## config.mk

```make
export PLATFORM = asap7
export DESIGN_NAME = freq_ratio_meter
export DESIGN_NICKNAME = d
export VERILOG_FILES = /design/src/rtl/freq_ratio_meter.sv
export SDC_FILE = /design/constraint.sdc
export NUM_CORES = 1
export LEC_CHECK = 0
export ABC_CLOCK_PERIOD_IN_PS = 280
export BUFFER_PORTS_ARGS = -buffer_cell BUFx4_ASAP7_75t_R
export CORE_MARGIN = 1
export CORE_UTILIZATION = 35
export CORNER = BC
export CTS_BUF_LIST = BUFx4_ASAP7_75t_R
export DETAILED_ROUTE_END_ITERATION = 8
export PLACE_DENSITY_LB_ADDON = 0.08
export SETUP_SLACK_MARGIN = 10.0
export SLEW_MARGIN = 10
export SYNTH_ARGS = -nofsm -noshare
export SYNTH_HDL_FRONTEND = slang
export SYNTH_SLANG_ARGS = --single-unit
```

## constraint.sdc

```tcl
# times in ps, capacitances in fF
create_clock -name i_clk -period 280 [get_ports i_clk]
set_clock_uncertainty 5 [all_clocks]
set_input_delay 14 -clock i_clk [delete_from_list [all_inputs] [get_ports i_clk]]
set_output_delay 14 -clock i_clk [all_outputs]
set_load 1 [all_outputs]
```

## src/rtl/freq_ratio_meter.sv

```systemverilog
// Measures period and high time of a divided waveform synchronous to i_clk,
// with lock detection over repeated equal periods and a sticky no-edge timeout.
module freq_ratio_meter #(
   parameter int unsigned CNT_W    = 16,
   parameter int unsigned LOCK_CNT = 4
) (
   input  logic             i_clk,
   input  logic             i_rst,
   input  logic             i_en,
   input  logic             i_sig,
   output logic [CNT_W-1:0] o_period,
   output logic [CNT_W-1:0] o_high,
   output logic             o_valid,
   output logic             o_locked,
   output logic             o_timeout
);

   localparam int unsigned MatchW = (LOCK_CNT > 2) ? $clog2(LOCK_CNT) : 1;
   localparam logic [CNT_W-1:0]  CntMax   = '1;
   localparam logic [CNT_W-1:0]  CntOne   = CNT_W'(1);
   localparam logic [MatchW-1:0] MatchMax = MatchW'(LOCK_CNT - 1);
   localparam logic [MatchW-1:0] MatchOne = MatchW'(1);

   typedef enum logic [1:0] {StIdle, StArm, StMeasure} state_e;

   state_e            state_q, state_d;
   logic              sig_q, sig_d;
   logic [CNT_W-1:0]  per_cnt_q, per_cnt_d;
   logic [CNT_W-1:0]  hi_cnt_q, hi_cnt_d;
   logic [MatchW-1:0] match_cnt_q, match_cnt_d;
   logic              first_q, first_d;
   logic [CNT_W-1:0]  period_q, period_d;
   logic [CNT_W-1:0]  high_q, high_d;
   logic              valid_q, valid_d;
   logic              locked_q, locked_d;
   logic              timeout_q, timeout_d;

   logic rise;
   logic active;
   logic capture;
   logic timeout_evt;

   assign rise        = i_sig & ~sig_q;
   assign active      = i_en & ((state_q == StArm) | (state_q == StMeasure));
   assign capture     = i_en & (state_q == StMeasure) & rise;
   // Fires once, on the cycle per_cnt would step onto its saturated value.
   assign timeout_evt = active & ~rise & (per_cnt_q == (CntMax - CntOne));
   assign sig_d       = i_sig;

   // State register and datapath flops
   always_ff @(posedge i_clk) begin
      if (i_rst) begin
         state_q     <= StIdle;
         sig_q       <= 1'b0;
         per_cnt_q   <= '0;
         hi_cnt_q    <= '0;
         match_cnt_q <= '0;
         first_q     <= 1'b0;
         period_q    <= '0;
         high_q      <= '0;
         valid_q     <= 1'b0;
         locked_q    <= 1'b0;
         timeout_q   <= 1'b0;
      end else begin
         state_q     <= state_d;
         sig_q       <= sig_d;
         per_cnt_q   <= per_cnt_d;
         hi_cnt_q    <= hi_cnt_d;
         match_cnt_q <= match_cnt_d;
         first_q     <= first_d;
         period_q    <= period_d;
         high_q      <= high_d;
         valid_q     <= valid_d;
         locked_q    <= locked_d;
         timeout_q   <= timeout_d;
      end
   end

   // Next-state logic
   always_comb begin
      state_d = state_q;
      if (!i_en) begin
         state_d = StIdle;
      end else begin
         unique case (state_q)
            StIdle:    state_d = StArm;
            StArm:     if (rise) state_d = StMeasure;
            StMeasure: if (timeout_evt) state_d = StArm;
            default:   state_d = StIdle;
         endcase
      end
   end

   // Period and high-time counters
   always_comb begin
      per_cnt_d = per_cnt_q;
      hi_cnt_d  = hi_cnt_q;
      if (!active) begin
         per_cnt_d = '0;
         hi_cnt_d  = '0;
      end else if (rise) begin
         per_cnt_d = CntOne;
         hi_cnt_d  = CntOne;
      end else begin
         if (per_cnt_q != CntMax) per_cnt_d = per_cnt_q + CntOne;
         if (i_sig && (hi_cnt_q != CntMax)) hi_cnt_d = hi_cnt_q + CntOne;
      end
   end

   // Capture, lock and timeout outputs
   always_comb begin
      period_d    = period_q;
      high_d      = high_q;
      valid_d     = 1'b0;
      locked_d    = locked_q;
      timeout_d   = timeout_q;
      match_cnt_d = match_cnt_q;
      first_d     = first_q;
      if (!i_en) begin
         locked_d    = 1'b0;
         match_cnt_d = '0;
      end else if (active) begin
         if (rise) begin
            timeout_d = 1'b0;
            if (!capture) begin
               first_d = 1'b1;
            end else begin
               period_d = per_cnt_q;
               high_d   = hi_cnt_q;
               valid_d  = 1'b1;
               first_d  = 1'b0;
               // The first capture after arming has nothing to compare against.
               if (first_q || (per_cnt_q != period_q)) begin
                  match_cnt_d = '0;
                  locked_d    = 1'b0;
               end else if (match_cnt_q == MatchMax) begin
                  locked_d = 1'b1;
               end else begin
                  match_cnt_d = match_cnt_q + MatchOne;
                  if (match_cnt_q == (MatchMax - MatchOne)) locked_d = 1'b1;
               end
            end
         end else if (timeout_evt) begin
            timeout_d   = 1'b1;
            locked_d    = 1'b0;
            match_cnt_d = '0;
         end
      end
   end

   assign o_period  = period_q;
   assign o_high    = high_q;
   assign o_valid   = valid_q;
   assign o_locked  = locked_q;
   assign o_timeout = timeout_q;

endmodule

```

==> impl_metrics.py, run 1 <==
metrics = {
    "finish": {
        "syn_to_final_growth_pct": 14.0,
        "nNetsFinal": 426,
        "drive_gt1_share_pct": 36.8,
        "n_antenna_cell": 0,
        "regArea_um2": 21.3,
        "multiInputGateArea_um2": 24.9,
        "num-fill-cells": 714,
        "design_area_um2": 57.2,
    },
    "route": {
        "m3_length_um": 381,
        "viasPerCell": 6.33,
        "dr_wl_m4_um": 41,
        "final_antenna_net_count": 0,
        "drt_first_iter_violations": 82,
        "vias": 3261,
        "wl_um": 915,
        "wire_per_inst_um": 1.78,
        "drc_errors": 0,
        "wl_m2_um": 459,
        "dr.pass1.iters": 4,
        "routed.top_layer": "M5",
    },
    "cts": {
        "cts-root-buf": "BUFx4",
        "clock_latency_ps": 48,
        "cts-htree-levels": 3,
        "cts_resized": 0,
        "cts_tree": "built",
        "clock_path_buffers": 2,
        "cts_made_buffers": 9,
        "cts_sinks": 73,
        "clkSlewWorstSetupHoldPaths_ps": 18,
    },
    "die": {
        "core_area_um2": 142,
        "die_area_um2": 195,
        "io_pins": 39,
        "fp.dieW_um": 14.0,
        "start_util_pct": 35.4,
        "num_rows": 44,
        "dieHeight_um": 14.0,
    },
    "setup_path": {
        "critical-path-max-stage-delay_ps": 55,
        "path_max_fanout": 59,
        "end_kind": "flip-flop",
        "critical_path.cell_chain": "INVx1 -> AND3x2 -> BUFx6f -> OA211x2",
        "start_kind": "flip-flop",
        "cp.arrival_ps": 256,
        "crit_type": "flip-flop to flip-flop",
        "cp_num_buf_inv": 2,
        "cp_data_required_time_ps": 314,
        "crit_path_top_delay_cell": "DFFHQNx1",
        "critPathTopFamily": "flip-flops",
    },
    "run_status": {
        "run_status": "complete, no violations",
    },
    "sta": {
        "hold_viol": 0,
        "rsz0062_at_grt": "false",
        "fmax_mhz": 4500,
        "maxSlewHeadroom_pct": 51.6,
        "slew_viol_final": 0,
        "final.setup.tns_ps": 0,
        "period_minus_slack_ps": 222,
        "fin_crit_sh_pct": 79.4,
        "finalWorstSetupSlack_ps": 57.7,
        "setup_viol": 0,
        "worstMarginPinSlew_ps": 155,
    },
    "min_path": {
        "hp-class": "input port to flip-flop",
    },
    "global_routing": {
        "grt_pass1_wl_mm": 1.49,
        "grt_max_degree": 60,
        "first_global_vias": 3044,
        "overflow": 0,
        "grt.total_usage_pct": 6.05,
    },
    "placement": {
        "port_buffers": 38,
        "pre_cts_slack_ps": 55.8,
        "placed_area_um2": 55.3,
        "globalplace.congestion": 0.509,
        "hpwl_um": 643,
    },
    "logic_synthesis": {
        "synth-seq-cells": 73,
        "yosysSeqAreaShare_pct": 42.4,
        "syn_area_per_cell_um2": 0.131,
        "ys_types": 29,
        "netlist_instances": 383,
        "synth_nets": 387,
        "syn-cell-area_um2": 50.2,
        "ys_warn_count": 1,
    },
    "power": {
        "vdd_drop_max_v": 0.00239,
        "power.leakage_nw": 38.9,
        "p_per_area_nw_per_um2": 11600,
    },
    "job": {
        "maxCapViolCount": 0,
    },
}
[layout make-up]
cell class | instances | share of cell area, %
inverter | 50 | 3.82
sequential | 73 | 37.2
clock inverter | 6 | 0.739
timing repair buffer | 50 | 8.53
clock buffer | 10 | 1.78
tap | 88 | 4.48
multi-input combinational | 238 | 43.5
[Yosys cell counts, drive strengths merged]
library cell   n  area [um^2]
OA21           9        0.919
INV           50         2.19
AND4           6        0.612
OR4           13         1.36
NOR3           3        0.481
OA22           3        0.437
AND3          21         1.85
XOR2           7         1.12
OR2            5        0.437
XNOR2         11         1.76
AOI21          7        0.816
BUF           22         1.87
OR5            5        0.583
OAI21          8        0.933
NAND2         54         4.72
OA211         35         4.08
AND2          16         1.40
AOI211         1        0.175
OR3           21         1.85
NOR2           2        0.175
AOI22          3        0.437
AO21           8        0.700
DFFHQN        73         21.3
[metal layers]
metal / vias up / GRT usage [%]
M2: 1747 / 15.5
M1: 1372 / -
M5: 0 / 2.73
M3: 108 / 9.83
M6: 0 / 0
M7: - / 0
M4: 34 / 1.78
[report_power, final]
group / switching [mW] / internal, mW / leakage (nW)
sequential: 0.00233 / 0.394 / 12.0
combinational: 0.0141 / 0.0127 / 25.8
clock: 0.147 / 0.0947 / 1.04
[logic make-up after synthesis]
family | count (synthesis) | synth area share [%]
XOR/XNOR | 18 | 5.75
buffers and inverters | 72 | 8.07
flip-flops | 73 | 42.4
AND/OR/NAND/NOR | 146 | 26.8
AO/OA/AOI/OAI | 74 | 16.9
[worst paths after layout]
path,from,end,slack [ps],cells after the start
min reg2reg,hi_cnt_q[15]$_SDFFE_PP0P_,hi_cnt_q[15]$_SDFFE_PP0P_,41,1
max,state_q[1]$_SDFFE_PP0P_,o_period[14]$_SDFFE_PP0P_,58,4
max reg2reg,state_q[1]$_SDFFE_PP0P_,o_period[14]$_SDFFE_PP0P_,58,4
min,i_rst,o_timeout$_SDFFE_PP0P_,7,5
[registers in the layout (all words and copies together), names as in the netlist, 2 cells and up]
signal       flops
per_cnt_q       16
hi_cnt_q        16
state_q          2
o_high          16
match_cnt_q      2
o_period        16
[worst reg2reg max path: cells and delay by family, from the launching register on]
kind	cells	stage delay, ps
AOI/OAI and AO/OA	1	86
and+or+nand+nor	1	25
buffers and inverters	2	43
DFF	1	55
[through the flow]
step	power, mW	std cells	utilization (%)	hold WS (ps)
after global routing	0.684	515	40.4	4.96
after global placement	0.436	492	39.0	22.3
after CTS	0.671	515	40.4	5.09
final	0.665	515	40.4	6.96
after floorplan	0.430	383	-	3.73
after detailed placement	0.436	492	39.0	22.2
[cell usage in the layout, fill, tap and decap left out, types with 2 or more instances in the layout]
cell type	Yosys	layout
XOR2x2	7	7
OR3x1	20	20
BUFx4	0	48
OR4x1	11	11
BUFx2	16	7
XNOR2x2	11	11
NAND2x1	54	54
AOI21x1	7	7
BUFx3	2	4
AND3x1	20	19
AO21x1	8	8
AOI22x1	3	3
OA22x2	3	3
INVx1	50	50
INVx2	0	3
INVx4	0	2
OA21x2	9	9
OR5x1	5	5
NOR2x1	2	2
OR2x2	5	5
OR4x2	2	2
NOR3x1	3	3
OA211x2	35	35
DFFHQNx1	73	73
OAI21x1	8	8
AND3x2	1	2
AND4x1	6	6
AND2x2	16	16
[repair_timing]
item	4_1_cts	5_1_grt
endpoints found under the hold margin	7	0
setup buffers	0	0
setup endpoints to repair	0	0
hold buffers	7	0
Note: power is estimated with default switching activity, not from simulation.
==> run 2, diff against run 1 <==
Settings changed: ABC_CLOCK_PERIOD_IN_PS 280 to 230.
Clock period 280 ps to 230 ps, I/O delays scaled along.
==> run 2 against run 1 <==
Against the previous run: register-to-register slack lost 37 ps; die area is the same; fmax grew 6.1%; design area grew 3.3%; utilization grew 1.3 points; routed wire length shrank 1.3%; non-clock buffer count grew 22; critical endpoint is now hi_cnt_q[15]$_SDFFE_PP0P_; sequential cell count is the same; via count grew 5.0%; setup slack lost 37 ps; worst hold slack lost 2.3 ps.
==> impl_metrics.py, run 2 (same netlist as run 1, synthesis figures left out) <==
metrics = {
    "sta": {
        "period_minus_slack_ps": 210,
        "worstMarginPinSlew_ps": 79.5,
        "fin_crit_sh_pct": 91.1,
        "fmax_mhz": 4770,
        "maxSlewHeadroom_pct": 75.2,
        "final.setup.tns_ps": 0,
        "rsz0062_at_grt": "false",
        "slew_viol_final": 0,
        "fin_hold_ws_ps": 4.66,
        "hold_viol": 0,
        "setup_viol": 0,
        "finalWorstSetupSlack_ps": 20.5,
    },
    "min_path": {
        "hp-class": "input port to flip-flop",
        "holdPathStages": 5,
        "hold_end": "first_q$_SDFFE_PP0P_",
        "min-delay-start": "i_rst",
    },
    "cts": {
        "cts_made_buffers": 9,
        "clock_latency_ps": 47,
        "clock_path_buffers": 2,
        "cts_sinks": 73,
        "cts-htree-levels": 3,
        "cts-root-buf": "BUFx4",
        "post-cts-setup-buffers": 0,
        "cts_tree": "built",
        "clkSlewWorstSetupHoldPaths_ps": 17,
    },
    "finish": {
        "drive_gt1_share_pct": 39.9,
        "design_area_um2": 59.2,
        "nNetsFinal": 448,
        "final_cell_mix": "73 x DFFHQNx1, 54 x NAND2x1, 50 x INVx1, 49 x BUFx4, 35 x OA211x2",
        "post-route-util_pct": 41.7,
        "num-fill-cells": 760,
        "layoutNonFillerInstCount": 537,
        "syn_to_final_growth_pct": 17.8,
        "final_common_cell": "DFFHQNx1",
        "n_antenna_cell": 0,
    },
    "route": {
        "drt_first_iter_violations": 120,
        "wl_um": 903,
        "wire_per_inst_um": 1.68,
        "wl_m2_um": 421,
        "drc_errors": 0,
        "m3_length_um": 398,
        "dr.pass1.iters": 3,
        "dr_wl_m4_um": 48,
        "viasPerCell": 6.38,
        "vias": 3425,
        "final_antenna_net_count": 0,
    },
    "placement": {
        "port_buffers": 38,
        "dp.cells": 514,
        "pre_cts_slack_ps": 19.3,
        "placed_area_um2": 57.2,
        "hpwl_um": 657,
        "globalplace.congestion": 0.511,
    },
    "die": {
        "fp.dieW_um": 14.0,
        "io_pins": 39,
        "num_rows": 44,
        "dieHeight_um": 14.0,
        "core_area_um2": 142,
        "die_area_um2": 195,
        "start_util_pct": 35.4,
    },
    "global_routing": {
        "overflow": 0,
        "grt_pass1_wl_mm": 1.49,
        "grt_max_degree": 38,
        "grt.total_usage_pct": 6.08,
        "first_global_vias": 3154,
    },
    "setup_path": {
        "start_kind": "flip-flop",
        "reg2reg_to": "hi_cnt_q[15]$_SDFFE_PP0P_",
        "cp_data_required_time_ps": 262,
        "crit_type": "flip-flop to flip-flop",
        "reg2regPathDepth": 5,
        "end_kind": "flip-flop",
        "path_max_fanout": 5,
        "r2r_setup_slack_ps": 20,
        "cp.arrival_ps": 242,
        "r2r_start": "hi_cnt_q[4]$_SDFFE_PP0P_",
    },
    "power": {
        "power.leakage_nw": 42.2,
        "p_per_area_nw_per_um2": 13600,
        "p_total_uw": 806,
        "vdd_drop_max_v": 0.00289,
    },
    "run_status": {
        "run_status": "complete, no violations",
    },
    "job": {
        "maxCapViolCount": 0,
    },
}
## run 2: layer usage
layer,global-route usage (%),vias up
M1,-,1416
M2,15.0,1847
M3,10.3,126
M4,1.86,34
M5,2.90,2
M6,0,0
M7,0,-
## run 2: worst max path at each step
stage                                     from                     endpoint  slack [ps]  cells after the start
floorplan           per_cnt_q[12]$_SDFFE_PP0P_  match_cnt_q[0]$_SDFFE_PP0P_          18                      6
global placement       state_q[0]$_SDFFE_PP0P_   per_cnt_q[14]$_SDFFE_PP0P_          23                      4
detailed placement     state_q[0]$_SDFFE_PP0P_   per_cnt_q[14]$_SDFFE_PP0P_          19                      4
CTS                   hi_cnt_q[4]$_SDFFE_PP0P_    hi_cnt_q[15]$_SDFFE_PP0P_          21                      5
global route           state_q[0]$_SDFFE_PP0P_   per_cnt_q[10]$_SDFFE_PP0P_          15                      5
finish                hi_cnt_q[4]$_SDFFE_PP0P_    hi_cnt_q[15]$_SDFFE_PP0P_          20                      5
## run 2: report_power, final
part / switching [mW] / internal [mW] / leakage [nW]
combinational: 0.0171 / 0.0157 / 29.1
clock: 0.169 / 0.121 / 1.02
sequential: 0.00265 / 0.480 / 12.0
total: 0.189 / 0.617 / 42.2
## run 2: layout make-up
type / instances / area (um^2) / area share (%)
flip-flops and latches: 73 / 21.3 / 36.0
clock inverters: 5 / 0.306 / 0.518
well taps: 88 / 2.57 / 4.34
clock buffers: 11 / 1.12 / 1.90
repair buffers: 72 / 6.81 / 11.5
inverters: 50 / 2.19 / 3.70
multi-input cells: 238 / 24.9 / 42.1
## run 2: timing repair
action	4_1_cts	5_1_grt
gates resized for setup	0	0
hold buffers	7	0
endpoints found under the hold margin	7	0
## run 2: critical path, cell delays in order, from the launching register on
cell      delay (ps)
DFFHQNx1          46
OR5x1             47
OR4x1             36
OR4x1             34
OR2x2             21
AOI21x1            9
==> run 3, diff against run 2 <==
Settings changed: ABC_AREA set to 1, CAP_MARGIN set to 20.
==> run 3 against run 2 <==
Against the previous run: first-iteration DRC count is 40% lower; die area is 12% higher; via count is 7.0% higher; clock-buffer cell count is 2 lower; combinational power is 47% higher; area after synthesis is 14% higher; critical path type unchanged; critical endpoint is now hi_cnt_q[5]$_SDFFE_PP0P_; largest power group unchanged.
==> impl_metrics.py, run 3 <==
metrics = {
    "run_status": {
        "run_status": "complete, no violations",
    },
    "cts": {
        "clkSlewWorstSetupHoldPaths_ps": 17,
        "cts_sinks": 73,
        "cts-root-buf": "BUFx4",
        "cts_made_buffers": 9,
        "clock_latency_ps": 48,
        "cts-htree-levels": 3,
        "cts_resized": 0,
        "clock_path_buffers": 2,
        "cts_tree": "built",
    },
    "die": {
        "start_util_pct": 36.2,
        "core_area_um2": 158,
        "dieHeight_um": 14.8,
        "num_rows": 46,
        "io_pins": 39,
        "die_area_um2": 218,
        "fp.dieW_um": 14.8,
    },
    "global_routing": {
        "grt_pass1_wl_mm": 1.74,
        "grt.total_usage_pct": 6.49,
        "overflow": 0,
        "first_global_vias": 3424,
        "grt_max_degree": 35,
    },
    "power": {
        "p_per_area_nw_per_um2": 12300,
        "power.leakage_nw": 44.5,
        "vdd_drop_max_v": 0.00381,
        "p_total_uw": 808,
    },
    "setup_path": {
        "cp.arrival_ps": 235,
        "cp_data_required_time_ps": 265,
        "start_kind": "flip-flop",
        "end_kind": "flip-flop",
        "path_max_fanout": 10,
        "crit_type": "flip-flop to flip-flop",
    },
    "sta": {
        "worstMarginPinSlew_ps": 79.9,
        "fmax_mhz": 5020,
        "period_minus_slack_ps": 199,
        "maxSlewHeadroom_pct": 75.0,
        "rsz0062_at_grt": "false",
        "hold_viol": 0,
        "setup_viol": 0,
        "final.setup.tns_ps": 0,
        "slew_viol_final": 0,
        "fin_crit_sh_pct": 86.6,
    },
    "logic_synthesis": {
        "netlist_instances": 440,
        "synth_compound_area_share_pct": 23.6,
        "synthXorXnorAreaFrac_pct": 7.62,
        "syn_area_per_cell_um2": 0.130,
        "netlist_top_cells_area": "DFFHQNx1 37%, OA21x2 10%, AOI21x1 8.2%",
        "synth_top_area_share_pct": 37.3,
        "ys_warn_count": 1,
        "async_flop_share_pct": 0,
        "synth_comb_area_leader": "compound AO/OA/AOI/OAI gates",
        "ys_top_cells_by_count": "73 x DFFHQNx1, 73 x INVx1, 56 x OA21x2, 42 x NAND2x1, 40 x AOI21x1",
        "ys.flop_type": "DFFHQNx1",
        "ys_types": 35,
        "yosysSeqAreaShare_pct": 37.3,
        "synth_area_leader_cell": "DFFHQNx1",
        "synth-seq-cells": 73,
        "synth_simple_gate_area_share_pct": 22.7,
        "syn-cell-area_um2": 57.0,
        "synthAdderAreaFrac_pct": 0,
        "synth_nets": 444,
    },
    "route": {
        "wl_mm": 1.10,
        "final_antenna_net_count": 0,
        "drt_first_iter_violations": 72,
        "drc_errors": 0,
        "viasPerCell": 6.16,
        "vias": 3666,
        "dr.pass1.iters": 3,
        "wire_per_inst_um": 1.85,
    },
    "min_path": {
        "hp-class": "input port to flip-flop",
    },
    "placement": {
        "globalplace.congestion": 0.525,
        "hpwl_um": 795,
        "port_buffers": 38,
    },
    "finish": {
        "drive_gt1_share_pct": 38.2,
        "n_antenna_cell": 0,
        "post-route-util_pct": 41.7,
        "syn_to_final_growth_pct": 15.3,
        "nNetsFinal": 503,
        "final_cell_mix": "73 x INVx1, 73 x DFFHQNx1, 56 x OA21x2, 47 x BUFx4, 42 x NAND2x1",
    },
    "job": {
        "maxCapViolCount": 0,
    },
}
## run 3: cell types whose count changed after synthesis, moves of 12 or more
cell,delta
AOI21x1,+33
INVx1,+23
BUFx2,-12
OR3x1,-20
NAND2x1,-12
OA211x2,-34
OA21x2,+47
AND3x1,-15
NOR2x1,+35
XOR2x2,+12
## run 3: stage by stage
step	instance area [um^2]	hold WS [ps]	setup WS, ps	cells
2_1_floorplan	57.0	9.30	36.7	440
3_3_place_gp	63.9	31.0	28.1	573
3_5_place_dp	63.9	31.3	25.8	573
4_1_cts	65.7	4.62	29.0	595
5_1_grt	65.7	4.40	22.3	595
6_report	65.7	6.40	30.9	595
## run 3: worst paths after layout
kind,to,depth (start not counted),start,slack [ps]
hold / removal,sig_q$_SDFF_PP0_,5,i_sig,6
setup reg to reg,hi_cnt_q[5]$_SDFFE_PP0P_,6,hi_cnt_q[4]$_SDFFE_PP0P_,31
setup / recovery,hi_cnt_q[5]$_SDFFE_PP0P_,6,hi_cnt_q[4]$_SDFFE_PP0P_,31
hold reg to reg,hi_cnt_q[2]$_SDFFE_PP0P_,1,hi_cnt_q[2]$_SDFFE_PP0P_,31
## run 3: metal layers
metal	part of all wire, %	vias up	wire length, um	GRT usage, %
M1	-	1502	-	-
M2	50	2009	544	16.7
M3	42	122	464	11.0
M4	5.2	33	57	1.79
M5	2.9	0	32	2.46
M6	0	0	0	0
M7	0	-	0	0
## run 3: what timing repair did
| action | CTS | global route |
|---|---|---|
| endpoints found under the hold margin | 15 | 0 |
| hold buffers | 7 | 0 |
| setup buffers | 0 | 0 |
## run 3: kinds of logic (layout without fill, tap and decap cells)
logic type             count (synthesis)  after routing
AND/OR/NAND/NOR                      124            124
XOR/XNOR                              27             27
flip-flops                            73             73
buffers and inverters                 93            156
AO/OA/AOI/OAI                        123            123
## run 3: worst max-delay path: stages, from the launching register on
cell      delay [ps]
DFFHQNx1          52
NOR2x2            16
AND3x4            27
NAND2x2            9
OAI21x1           39
OA21x2            29
AND2x4            13
## run 3: area by class of cell
class                      count  area [um^2]
fill                         794         91.9
multi-input combinational    274         30.7
sequential                    73         21.3
timing repair buffer          62         6.11
inverter                      79         3.63
tap                           92         2.68
clock buffer                   9        0.919
clock inverter                 6        0.365
## run 3: power breakdown
part | switching [mW] | internal (mW)
Clock | 0.175 | 0.103
Combinational | 0.0301 | 0.0184
Sequential | 0.00213 | 0.480
